**config.mk**
```make
export PLATFORM = asap7
export DESIGN_NAME = stall_ctrl
export DESIGN_NICKNAME = d
export VERILOG_FILES = /design/src/rtl/stall_ctrl.sv
export SDC_FILE = /design/constraint.sdc
export NUM_CORES = 1
export LEC_CHECK = 0
export ABC_AREA = 1
export BUFFER_PORTS_ARGS = -buffer_cell BUFx2_ASAP7_75t_R
export CAP_MARGIN = 20
export CELL_PAD_IN_SITES_DETAIL_PLACEMENT = 1
export CELL_PAD_IN_SITES_GLOBAL_PLACEMENT = 1
export CORE_UTILIZATION = 43
export CORNER = TC
export DETAILED_ROUTE_END_ITERATION = 10
export GPL_TIMING_DRIVEN = 0
export PLACE_DENSITY = 0.75
export SLEW_MARGIN = 10
export SYNTH_ARGS = -nofsm -noshare
export SYNTH_HDL_FRONTEND = slang
export SYNTH_SLANG_ARGS = --single-unit
```
**constraint.sdc**
```tcl
# times in ps, capacitances in fF
create_clock -name clk_i -period 230 [get_ports clk_i]
set_input_delay 23 -clock clk_i [delete_from_list [all_inputs] [get_ports clk_i]]
set_output_delay 23 -clock clk_i [all_outputs]
set_load 5 [all_outputs]
```
**src/rtl/stall_ctrl.sv**
```systemverilog
// -----------------------------------------------------------------------------
// stall_ctrl -- pipeline stall / flush controller for a 5-stage in-order core.
//
// Sequences the pipeline through IDLE -> RUN, stalls the whole pipe while a
// multi-cycle data access is outstanding (MEM_WAIT), and parks in HALT with a
// sticky error if memory fails to acknowledge within MEM_TIMEOUT cycles.
// In RUN the priority is mem_req_i > hazard_i > flush_i.
//
// Optional feature: define STALL_CTRL_STALL_CNT_EN to add the saturating
// stall-cycle counter and its stall_cnt_o port.
//
// Parameters
//   MEM_TIMEOUT  max cycles spent in MEM_WAIT before HALT (1..1023)
//   CNT_W        stall-cycle counter width
//
// Ports
//   clk_i          clock, rising edge
//   rst_i          asynchronous active-low reset
//   start_i        leave IDLE and start executing
//   hazard_i       load-use hazard: hold PC and IF/ID, bubble ID/EX
//   flush_i        taken branch/jump: clear IF/ID
//   mem_req_i      MEM stage needs a multi-cycle access
//   mem_ack_i      memory has completed the outstanding access
//   pc_write_o     PC advance enable
//   ifid_write_o   IF/ID write enable
//   ifid_flush_o   clear IF/ID to NOP
//   idex_bubble_o  load NOP control into ID/EX
//   exmem_write_o  EX/MEM write enable
//   memwb_write_o  MEM/WB write enable
//   error_o        sticky memory-timeout flag
//   stall_cnt_o    stall-cycle count (STALL_CTRL_STALL_CNT_EN only)
// -----------------------------------------------------------------------------
module stall_ctrl #(
    parameter int unsigned MEM_TIMEOUT = 255,
    parameter int unsigned CNT_W       = 16
) (
    input  logic             clk_i,
    input  logic             rst_i,
    input  logic             start_i,
    input  logic             hazard_i,
    input  logic             flush_i,
    input  logic             mem_req_i,
    input  logic             mem_ack_i,
    output logic             pc_write_o,
    output logic             ifid_write_o,
    output logic             ifid_flush_o,
    output logic             idex_bubble_o,
    output logic             exmem_write_o,
    output logic             memwb_write_o,
    output logic             error_o
`ifdef STALL_CTRL_STALL_CNT_EN
    ,
    output logic [CNT_W-1:0] stall_cnt_o
`endif
);

    typedef enum logic [1:0] {StIdle, StRun, StMemWait, StHalt} state_e;

    // Wait counter holds the number of completed MEM_WAIT cycles; 10 bits
    // covers the full MEM_TIMEOUT range.
    localparam logic [9:0] WaitLast = 10'(MEM_TIMEOUT - 1);

    state_e     state_q, state_d;
    logic [9:0] wait_cnt_q, wait_cnt_d;
    logic       error_q, error_d;
    logic       timeout;

    // Last permitted MEM_WAIT cycle passes without an ack.
    assign timeout = (state_q == StMemWait) && !mem_ack_i && (wait_cnt_q == WaitLast);

    // State register.
    always_ff @(posedge clk_i or negedge rst_i) begin
        if (!rst_i) begin
            state_q <= StIdle;
        end else begin
            state_q <= state_d;
        end
    end

    // Next-state logic.
    always_comb begin
        state_d = state_q;
        unique case (state_q)
            StIdle: begin
                if (start_i) state_d = StRun;
            end
            StRun: begin
                // A same-cycle ack makes the access single-cycle.
                if (mem_req_i && !mem_ack_i) state_d = StMemWait;
            end
            StMemWait: begin
                if (mem_ack_i) begin
                    state_d = StRun;
                end else if (timeout) begin
                    state_d = StHalt;
                end
            end
            StHalt: begin
                state_d = StHalt;
            end
            default: state_d = StIdle;
        endcase
    end

    // Output logic.
    always_comb begin
        pc_write_o    = 1'b0;
        ifid_write_o  = 1'b0;
        ifid_flush_o  = 1'b0;
        idex_bubble_o = 1'b0;
        exmem_write_o = 1'b0;
        memwb_write_o = 1'b0;
        unique case (state_q)
            StRun: begin
                if (mem_req_i && !mem_ack_i) begin
                    // Whole pipe frozen while the access starts.
                    pc_write_o    = 1'b0;
                end else if (mem_req_i) begin
                    pc_write_o    = 1'b1;
                    ifid_write_o  = 1'b1;
                    exmem_write_o = 1'b1;
                    memwb_write_o = 1'b1;
                end else if (hazard_i) begin
                    // Hold PC and IF/ID so the consumer re-decodes; one bubble.
                    idex_bubble_o = 1'b1;
                    exmem_write_o = 1'b1;
                    memwb_write_o = 1'b1;
                end else begin
                    pc_write_o    = 1'b1;
                    ifid_write_o  = 1'b1;
                    ifid_flush_o  = flush_i;
                    exmem_write_o = 1'b1;
                    memwb_write_o = 1'b1;
                end
            end
            StIdle, StMemWait, StHalt: begin
                pc_write_o = 1'b0;
            end
            default: pc_write_o = 1'b0;
        endcase
    end

    // Wait counter and sticky error.
    always_comb begin
        wait_cnt_d = (state_q == StMemWait) ? wait_cnt_q + 10'd1 : 10'd0;
        error_d    = error_q | timeout;
    end

    always_ff @(posedge clk_i or negedge rst_i) begin
        if (!rst_i) begin
            wait_cnt_q <= 10'd0;
            error_q    <= 1'b0;
        end else begin
            wait_cnt_q <= wait_cnt_d;
            error_q    <= error_d;
        end
    end

    assign error_o = error_q;

`ifdef STALL_CTRL_STALL_CNT_EN
    logic [CNT_W-1:0] stall_cnt_q;
    logic             stall_cycle;

    assign stall_cycle = ((state_q == StRun) || (state_q == StMemWait)) && !pc_write_o;

    always_ff @(posedge clk_i or negedge rst_i) begin
        if (!rst_i) begin
            stall_cnt_q <= '0;
        end else if (stall_cycle && (stall_cnt_q != '1)) begin
            stall_cnt_q <= stall_cnt_q + CNT_W'(1);
        end
    end

    assign stall_cnt_o = stall_cnt_q;
`else
    // Counter absent; CNT_W is kept only so both builds share one interface.
    logic [CNT_W-1:0] unused_stall_cnt;
    assign unused_stall_cnt = '0;
`endif

endmodule

```
==> flow_metrics.env, run 1 <==
export IMPL_status="finished with violations"
export IMPL_failed_checks="negative setup slack"
export IMPL_nets=124
export IMPL_area_growth_pct=35.4
export IMPL_h_tree_depth=1
export IMPL_cp_required_ps=207
export IMPL_drc=0
export IMPL_slew_headroom_pct=80.4
export IMPL_worstSkewPairLatency_ps=42
export IMPL_rrSetupSlack_ps=10
export IMPL_critPathCaptureType="primary output"
export IMPL_r2r_end="wait_cnt_q[6]$_DFF_PN0_"
export IMPL_timing_rr_start="wait_cnt_q[0]$_DFF_PN0_"
export IMPL_detail_route_antenna_nets=0
export IMPL_cpPeakStageDelay_ps=68
export IMPL_min_period_ps=247
export IMPL_timing_max_transition_violations_final=0
export IMPL_dp_cells=141
export IMPL_worst_pin_slew_ps=62.7
export IMPL_portBuffers=13
export IMPL_clkPwrFrac_pct=16.1
export IMPL_r2r_cells=6
export IMPL_yosysMostFrequentCell="NAND2x1"
export IMPL_num_rows=18
export IMPL_maxCapViolCount=0
export IMPL_grt_overflow_total=0
export IMPL_cpMaxStageDelayCell="DFFASRHQNx1"
export IMPL_path_clk_slew_ps=25
export IMPL_coreArea_sq_um=24.1
export IMPL_die_w_um=7.01
export IMPL_clock_sinks=13
export IMPL_power_leakage_nw=9.86
export IMPL_setup_viol=5
export IMPL_rsz0062_at_grt="true"
export IMPL_critPathMaxFanout=3
export IMPL_path_cells="INVx2 -> NAND2x2 -> AOI21x1 -> OA21x2 -> BUFx3 -> BUFx6f"
export IMPL_synthArstFlopShare_pct=100
export IMPL_grt_pass1_vias=774
export IMPL_grt_pass1_wl_um=321
export IMPL_p_seq_share_pct=26.9
export IMPL_grt_max_degree=14
export IMPL_synth_common_cells="14 x NAND2x1, 13 x DFFASRHQNx1, 13 x INVx1"
export IMPL_synth_cell_types=19
export IMPL_combinationalPowerShare_pct=57.0
export IMPL_yosys_area_top_type="DFFASRHQNx1"
export IMPL_hpwl_um=142
export IMPL_cts_path_max_buffers=2
export IMPL_routedWlPerCell_um=1.23
export IMPL_synth_area_top_cells="DFFASRHQNx1 46%, NAND2x1 11%, NOR2x2 5.4%"
export IMPL_crit_type="reg -> out"
export IMPL_synthDominantCellAreaShare_pct=45.7
export IMPL_firstDrtPassIters=2
export IMPL_p_sw_w=0.000106
export IMPL_start_util_pct=44.6
export IMPL_drt_first_iter_violations=10
export IMPL_finalHoldViolCount=0
export IMPL_place_area_sq_um=13.3
export IMPL_syn_area_per_cell_sq_um=0.135
export IMPL_synth_seq_cells=13
export IMPL_hold_class="in -> async"
export IMPL_syn_inst=80
export IMPL_gp_congestion=0.487
export IMPL_seq_area_frac_synth_pct=45.7
export IMPL_irDropWorstVdd_uv=6160
export IMPL_fin_crit_sh_pct=108
export IMPL_crit_path_start="state_q[0]$_DFFE_PN0P_"
export IMPL_startpoint_type="flip-flop"
export IMPL_design_die_area_sq_um=49.1
export IMPL_clk_root_buffer_cell="BUFx2"
export IMPL_totalWireLength_um=187
export IMPL_swShare_pct=43.0
export IMPL_setup_ws_ps=-17.3
export IMPL_antenna_cells=0
export IMPL_synthFlopType="DFFASRHQNx1"
export IMPL_fin_cells=152
export IMPL_power_density_nw_per_um2=17000
export IMPL_max_clock_freq_mhz=4040
export IMPL_grt_total_usage_pct=5.21
export IMPL_via_count=752
export IMPL_holdWs_ps=10.2
export IMPL_fin_setup_tns_ps=-58.6
export IMPL_netlist_area_sq_um=10.8
export IMPL_drive_above_1_share_pct=36.2
export IMPL_finish_instance_area_sq_um=14.6
export IMPL_chipHeight_um=7.01
export IMPL_ys_warnings_count=1
export IMPL_cts_buffers=3
export IMPL_pre_cts_ws_ps=10.6
export IMPL_cts_tree="done"
export IMPL_p_int_w=0.000141
export IMPL_ios=14
export IMPL_nFillCells=192
export IMPL_finalClockSkew_ps=3.05
export IMPL_crit_arrival_ps=224
export IMPL_viasPerCell=4.95
==> state kept, by name, summed over array words and instances, names as in the netlist <==
name and flops:
state_q 2, error_o 1, wait_cnt_q 10
==> how the worst max path moves through the flow <==
stage	slack, ps	depth (start not counted)	endpoint
final	-17	6	pc_write_o
after global routing	-28	6	pc_write_o
after CTS	-18	6	pc_write_o
after detailed placement	11	6	wait_cnt_q[6]$_DFF_PN0_
after global placement	14	6	wait_cnt_q[6]$_DFF_PN0_
after floorplan	4	5	pc_write_o
==> cell families after synthesis <==
logic type | Yosys count | share of synthesized area [%]
buffers and inverters | 17 | 7.85
other | 1 | 0.406
AO/OA/AOI/OAI | 9 | 9.20
flip-flops | 13 | 45.7
AND/OR/NAND/NOR | 40 | 36.8
==> cell usage in the layout, fill, tap and decap left out, types with 2 or more instances in the layout <==
cell type,synthesis,final
OAI21x1,3,3
BUFx2,3,17
BUFx6f,0,5
NAND2x2,2,3
AND3x2,2,2
INVx1,13,13
OR3x1,2,2
AND2x2,3,3
NOR2x2,4,4
BUFx3,0,5
OA21x2,2,2
NAND2x1,14,13
TIEHIx1,1,13
NOR2x1,5,5
AND3x1,6,6
AOI21x1,3,3
DFFASRHQNx1,13,13
==> stage by stage <==
step	util, %	total power, W
final	60.4	0.000248
after global routing	60.4	0.000258
after CTS	59.7	0.000241
after detailed placement	55.1	0.000170
after global placement	55.1	0.000169
after floorplan	-	0.000149
==> critical path, delay by kind of cell (launching register included) <==
kind	cells	cell delay (ps)
AOI/OAI and AO/OA	2	49
and+or+nand+nor	1	11
DFF	1	68
buffers and inverters	3	53
==> area by class of cell <==
cell class,instances,area (sq um),area share [%]
Sequential cell,13,4.93,33.8
Timing Repair Buffer,20,1.81,12.4
Clock buffer,4,0.292,2.00
Multi-Input combinational cell,49,5.02,34.4
Tie cell,13,0.569,3.90
Buffer,3,0.306,2.10
Inverter,14,0.627,4.30
Tap cell,36,1.05,7.19
==> per-layer routing <==
layer	wire, um	vias to the layer above	GRT usage (%)	share of wire (%)
M4	8	15	1.85	4.3
M3	99	24	10.9	53
M6	0	0	0	0
M2	66	411	9.74	35
M7	0	-	0	0
M1	-	302	-	-
M5	12	0	3.01	6.4
==> power groups by stage <==
stage	logic, W	clock network, W	registers, W
finish	0.000141	0.0000399	0.0000666
global route	0.000147	0.0000431	0.0000674
CTS	0.000134	0.0000413	0.0000659
detailed placement	0.000101	0	0.0000683
global placement	0.000101	0	0.0000681
floorplan	0.0000820	0	0.0000669
==> repair_timing <==
item                                    CTS  global route
setup buffers                             4             1
hold buffers                              2             0
hold endpoints to repair                 13             0
resized for setup                        10             2
endpoints found under the setup margin    6             6
pin swaps                                 0             1
Power figures use the tool's default switching activity.
==> run 2, diff against run 1 <==
--- a/config.mk
+++ b/config.mk
@@ -6,7 +6,7 @@
 export NUM_CORES = 1
 export LEC_CHECK = 0
 export ABC_AREA = 1
-export BUFFER_PORTS_ARGS = -buffer_cell BUFx2_ASAP7_75t_R
+export BUFFER_PORTS_ARGS = -buffer_cell BUFx4_ASAP7_75t_R
 export CAP_MARGIN = 20
 export CELL_PAD_IN_SITES_DETAIL_PLACEMENT = 1
 export CELL_PAD_IN_SITES_GLOBAL_PLACEMENT = 1
==> run 2 against run 1 <==
  * The run still ends with negative setup slack unresolved
  * Clock-buffer cell count unchanged
  * Clock power increased by 1%
  * Critical path depth unchanged
  * Sequential power decreased by 3.6%
  * Die area unchanged
  * Critical endpoint unchanged
  * Largest cell class unchanged
  * Largest power group unchanged
  * Highest routed layer unchanged
==> flow_metrics.env, run 2 (synthesized netlist as in run 1, its figures left out) <==
export IMPL_status="finished with violations"
export IMPL_failed_checks="negative setup slack"
export IMPL_coreArea_sq_um=24.1
export IMPL_holdWs_ps=16.1
export IMPL_rsz0062_at_grt="true"
export IMPL_rrSetupSlack_ps=15
export IMPL_path_clk_slew_ps=25
export IMPL_wl_m4_um=7
export IMPL_clock_sinks=13
export IMPL_design_die_area_sq_um=49.1
export IMPL_irDropWorstVdd_uv=5640
export IMPL_worstSkewPairLatency_ps=42
export IMPL_cts_tree="done"
export IMPL_cpPeakStageDelay_ps=69
export IMPL_timing_rr_start="wait_cnt_q[1]$_DFF_PN0_"
export IMPL_power_density_nw_per_um2=16900
export IMPL_grt_pass1_vias=806
export IMPL_p_sw_w=0.000108
export IMPL_gp_congestion=0.473
export IMPL_h_tree_depth=1
export IMPL_num_rows=18
export IMPL_startpoint_type="flip-flop"
export IMPL_fin_crit_sh_pct=107
export IMPL_setup_viol=4
export IMPL_r2r_cells=6
export IMPL_critPathCaptureType="primary output"
export IMPL_p_seq_share_pct=25.4
export IMPL_crit_arrival_ps=222
export IMPL_dp_cells=141
export IMPL_final_cell_mix="13 x NAND2x1, 13 x DFFASRHQNx1, 13 x TIEHIx1"
export IMPL_timing_max_transition_violations_final=0
export IMPL_r2r_end="wait_cnt_q[5]$_DFF_PN0_"
export IMPL_finalHoldViolCount=0
export IMPL_setup_ws_ps=-15.2
export IMPL_fin_cells=152
export IMPL_clkPwrFrac_pct=15.9
export IMPL_swShare_pct=42.7
export IMPL_nets=124
export IMPL_clk_root_buffer_cell="BUFx2"
export IMPL_firstDrtPassIters=2
export IMPL_combinationalPowerShare_pct=58.7
export IMPL_antenna_cells=0
export IMPL_hold_class="in -> async"
export IMPL_grt_max_degree=14
export IMPL_min_period_ps=245
export IMPL_top_register="wait_cnt_q"
export IMPL_grt_total_usage_pct=5.56
export IMPL_maxCapViolCount=0
export IMPL_cts_buffers=3
export IMPL_p_total_w=0.000253
export IMPL_wl_m3_um=106
export IMPL_max_clock_freq_mhz=4080
export IMPL_routedWlPerCell_um=1.27
export IMPL_grt_overflow_total=0
export IMPL_drc=0
export IMPL_crit_type="reg -> out"
export IMPL_totalWireLength_um=193
export IMPL_via_count=730
export IMPL_portBuffers=13
export IMPL_drive_above_1_share_pct=37.1
export IMPL_finalClockSkew_ps=2.86
export IMPL_utilization_pct=62.1
export IMPL_wl_m2_um=69
export IMPL_critPathMaxFanout=2
export IMPL_worst_pin_slew_ps=57.0
export IMPL_cpMaxStageDelayCell="DFFASRHQNx1"
export IMPL_p_int_w=0.000145
export IMPL_die_w_um=7.01
export IMPL_power_leakage_nw=10.9
export IMPL_largest_register_ffs=10
export IMPL_grt_pass1_wl_um=340
export IMPL_slew_headroom_pct=82.2
export IMPL_fin_setup_tns_ps=-33.3
export IMPL_drt_first_iter_violations=17
export IMPL_ios=14
export IMPL_start_util_pct=44.6
export IMPL_area_growth_pct=39.1
export IMPL_cp_required_ps=207
export IMPL_viasPerCell=4.80
export IMPL_chipHeight_um=7.01
export IMPL_path_cells="INVx2 -> NAND2x2 -> AOI21x1 -> OA21x2 -> BUFx3 -> BUFx6f"
export IMPL_hpwl_um=145
export IMPL_cts_path_max_buffers=2
export IMPL_detail_route_antenna_nets=0
==> run 2: metal layers <==
metal  part of all wire (%)  GRT usage, %
M2                       36          10.6
M3                       55          11.9
M4                      3.6          1.43
M5                      4.7          3.27
M6                        0             0
M7                        0             0
==> run 2: stage by stage <==
step / worst slack [ps] / area, sq um
floorplan: 3.80 / 11.3
global placement: 13.0 / 13.7
detailed placement: 9.06 / 13.7
CTS: -15.1 / 14.7
global route: -22.5 / 15.0
finish: -15.2 / 15.0
==> run 2: layout make-up <==
type / instances / area, sq um
multi-input cells: 49 / 5.02
clock buffers: 4 / 0.292
repair buffers: 20 / 2.19
flip-flops and latches: 13 / 4.93
plain buffers: 3 / 0.306
tie cells: 13 / 0.569
inverters: 14 / 0.642
well taps: 36 / 1.05
fillers: 193 / 9.16
==> run 2: worst max-delay path by stage <==
stage | slack [ps] | end | from
after global routing | -23 | pc_write_o | state_q[0]$_DFFE_PN0P_
after global placement | 13 | pc_write_o | state_q[0]$_DFFE_PN0P_
after detailed placement | 9 | wait_cnt_q[5]$_DFF_PN0_ | wait_cnt_q[0]$_DFF_PN0_
after floorplan | 4 | pc_write_o | state_q[0]$_DFFE_PN0P_
final | -15 | pc_write_o | state_q[0]$_DFFE_PN0P_
after CTS | -15 | ifid_flush_o | state_q[0]$_DFFE_PN0P_
==> run 2: critical path: cells and delay by family (launching register included) <==
kind	cells	cell delay, ps
buffers and inverters	3	53
DFF	1	69
AOI/OAI and AO/OA	2	44
and+or+nand+nor	1	13
==> run 2: timing repair <==
item / 4_1_cts / 5_1_grt
resized for setup: 7 / 7
endpoints found under the hold margin: 13 / 0
pin swaps: 0 / 1
hold buffers: 2 / 0
setup endpoints to repair: 6 / 8
gates cloned: 0 / 0
setup buffers: 4 / 1
==> run 2: power groups by stage <==
stage	sequential, W	clock (W)	combinational, W
after floorplan	0.0000669	0	0.0000820
after global placement	0.0000680	0	0.000109
after detailed placement	0.0000684	0	0.000109
after CTS	0.0000660	0.0000411	0.000137
after global routing	0.0000649	0.0000425	0.000156
final	0.0000642	0.0000403	0.000149
==> run 3, diff against run 2 <==
==> constraint.sdc (replaced) <==
# times in ps, capacitances in fF
create_clock -name clk_i -period 230 [get_ports clk_i]
set_input_delay 11.5 -clock clk_i [delete_from_list [all_inputs] [get_ports clk_i]]
set_output_delay 11.5 -clock clk_i [all_outputs]
set_load 5 [all_outputs]
==> run 3 against run 2 <==
  * The flow still finishes with violations (negative setup slack)
  * Flip-flop and latch count unchanged
  * Non-clock buffer count is 3 higher
  * Clock power is essentially flat
  * Via count grew 4.1%
  * Total power increased by 2.5%
  * Clock-buffer cell count stayed put
  * Critical path depth stayed put
  * Clock skew down 0.14 ps
==> flow_metrics.env, run 3 (synthesized netlist as in run 1, its figures left out) <==
export IMPL_clock_sinks=13
export IMPL_final_cell_mix="13 x NAND2x1, 13 x DFFASRHQNx1, 13 x TIEHIx1"
export IMPL_cts_path_max_buffers=2
export IMPL_wl_m4_um=8
export IMPL_gp_congestion=0.474
export IMPL_rsz0062_at_grt="true"
export IMPL_cpMaxStageDelayCell="DFFASRHQNx1"
export IMPL_via_count=760
export IMPL_grt_pass1_vias=823
export IMPL_wl_m3_um=109
export IMPL_slew_headroom_pct=81.8
export IMPL_coreArea_sq_um=24.1
export IMPL_utilization_pct=62.4
export IMPL_firstDrtPassIters=2
export IMPL_totalWireLength_um=200
export IMPL_power_density_nw_per_um2=17200
export IMPL_drive_above_1_share_pct=38.7
export IMPL_worst_pin_slew_ps=58.3
export IMPL_grt_total_usage_pct=5.49
export IMPL_chipHeight_um=7.01
export IMPL_cp_required_ps=219
export IMPL_holdWs_ps=5.47
export IMPL_path_clk_slew_ps=25
export IMPL_detail_route_antenna_nets=0
export IMPL_nets=127
export IMPL_cts_buffers=3
export IMPL_cts_tree="done"
export IMPL_setup_viol=1
export IMPL_finalHoldViolCount=0
export IMPL_design_die_area_sq_um=49.1
export IMPL_drt_first_iter_violations=9
export IMPL_portBuffers=13
export IMPL_min_period_ps=234
export IMPL_hold_class="in -> async"
export IMPL_maxCapViolCount=0
export IMPL_fin_cells=155
export IMPL_cpPeakStageDelay_ps=67
export IMPL_num_rows=18
export IMPL_die_w_um=7.01
export IMPL_crit_arrival_ps=222
export IMPL_viasPerCell=4.90
export IMPL_antenna_cells=0
export IMPL_place_area_sq_um=13.7
export IMPL_top_register="wait_cnt_q"
export IMPL_critPathMaxFanout=3
export IMPL_clk_root_buffer_cell="BUFx2"
export IMPL_grt_max_degree=14
export IMPL_grt_pass1_wl_um=338
export IMPL_ios=14
export IMPL_power_leakage_nw=10.7
export IMPL_drc=0
export IMPL_routedWlPerCell_um=1.29
export IMPL_dp_cells=141
export IMPL_worstSkewPairLatency_ps=42
export IMPL_start_util_pct=44.6
export IMPL_max_clock_freq_mhz=4270
export IMPL_timing_max_transition_violations_final=0
export IMPL_h_tree_depth=1
export IMPL_fin_crit_sh_pct=102
export IMPL_nFillCells=202
export IMPL_finish_instance_area_sq_um=15.1
export IMPL_setup_ws_ps=-3.97
export IMPL_area_growth_pct=39.8
export IMPL_path_cells="INVx2 -> NAND2x2 -> AOI21x1 -> OA21x2 -> BUFx3 -> BUFx6f"
export IMPL_hpwl_um=149
export IMPL_wl_m2_um=72
export IMPL_irDropWorstVdd_uv=6540
export IMPL_failed_checks="negative setup slack"
export IMPL_startpoint_type="flip-flop"
export IMPL_status="finished with violations"
export IMPL_p_total_w=0.000259
export IMPL_crit_type="reg -> out"
export IMPL_largest_register_ffs=10
export IMPL_critPathCaptureType="primary output"
export IMPL_finalClockSkew_ps=2.72
export IMPL_grt_overflow_total=0
[run 3: cell count changes in the layout (fill, tap and decap cells not counted), sizes merged]
| cell | before | now |
|---|---|---|
| BUF | 27 | 30 |
[run 3: final timing paths]
check                                        start                      end  slack, ps  cells past startpoint
max                         state_q[0]$_DFFE_PN0P_               pc_write_o         -4                      6
min                                          rst_i   state_q[1]$_DFFE_PN0P_          5                      3
max reg2reg                wait_cnt_q[1]$_DFF_PN0_  wait_cnt_q[5]$_DFF_PN0_         13                      6
min reg2reg                wait_cnt_q[7]$_DFF_PN0_  wait_cnt_q[7]$_DFF_PN0_         58                      1
max in group asynchronous                    rst_i  wait_cnt_q[0]$_DFF_PN0_        206                      3
min in group clk_i                       mem_ack_i   state_q[0]$_DFFE_PN0P_         22                      5
[run 3: critical path, delay by kind of cell (launching register included)]
kind	cells	cell delay (ps)
buf+inv	3	53
compound gates	2	45
simple gates	1	13
flops	1	67
[run 3: final cells by class]
class | count | area, sq um | area share [%]
multi-input combinational | 49 | 5.02 | 33.3
sequential | 13 | 4.93 | 32.7
timing repair buffer | 24 | 2.41 | 16.0
tap | 36 | 1.05 | 6.97
inverter | 14 | 0.642 | 4.26
tie | 13 | 0.569 | 3.78
clock buffer | 4 | 0.292 | 1.94
buffer | 2 | 0.160 | 1.06
[run 3: what timing repair did]
| action | in CTS | in global routing |
|---|---|---|
| setup endpoints to repair | 5 | 5 |
| hold buffers | 2 | 0 |
| gates resized for setup | 5 | 3 |
| setup buffers | 5 | 4 |
| pin swaps | 0 | 0 |
| endpoints found under the hold margin | 13 | 0 |
[run 3: per-layer routing]
layer | vias up | share of wire, % | GRT usage [%]
M1 | 308 | - | -
M2 | 410 | 36 | 10.3
M3 | 27 | 55 | 12.1
M4 | 15 | 4.0 | 1.68
M5 | 0 | 5.0 | 2.67
M6 | 0 | 0 | 0
M7 | - | 0 | 0
[run 3: power by group]
group / switching (W) / internal, W
registers: 0.00000937 / 0.0000552
logic: 0.0000785 / 0.0000763
clock network: 0.0000224 / 0.0000177
[run 3: per-stage QoR]
stage               setup TNS [ps]  worst slack (ps)
finish                       -3.97             -3.97
global route                 -22.3             -11.0
CTS                          -7.62             -4.78
detailed placement               0              9.95
global placement                 0              13.2
floorplan                        0              11.4
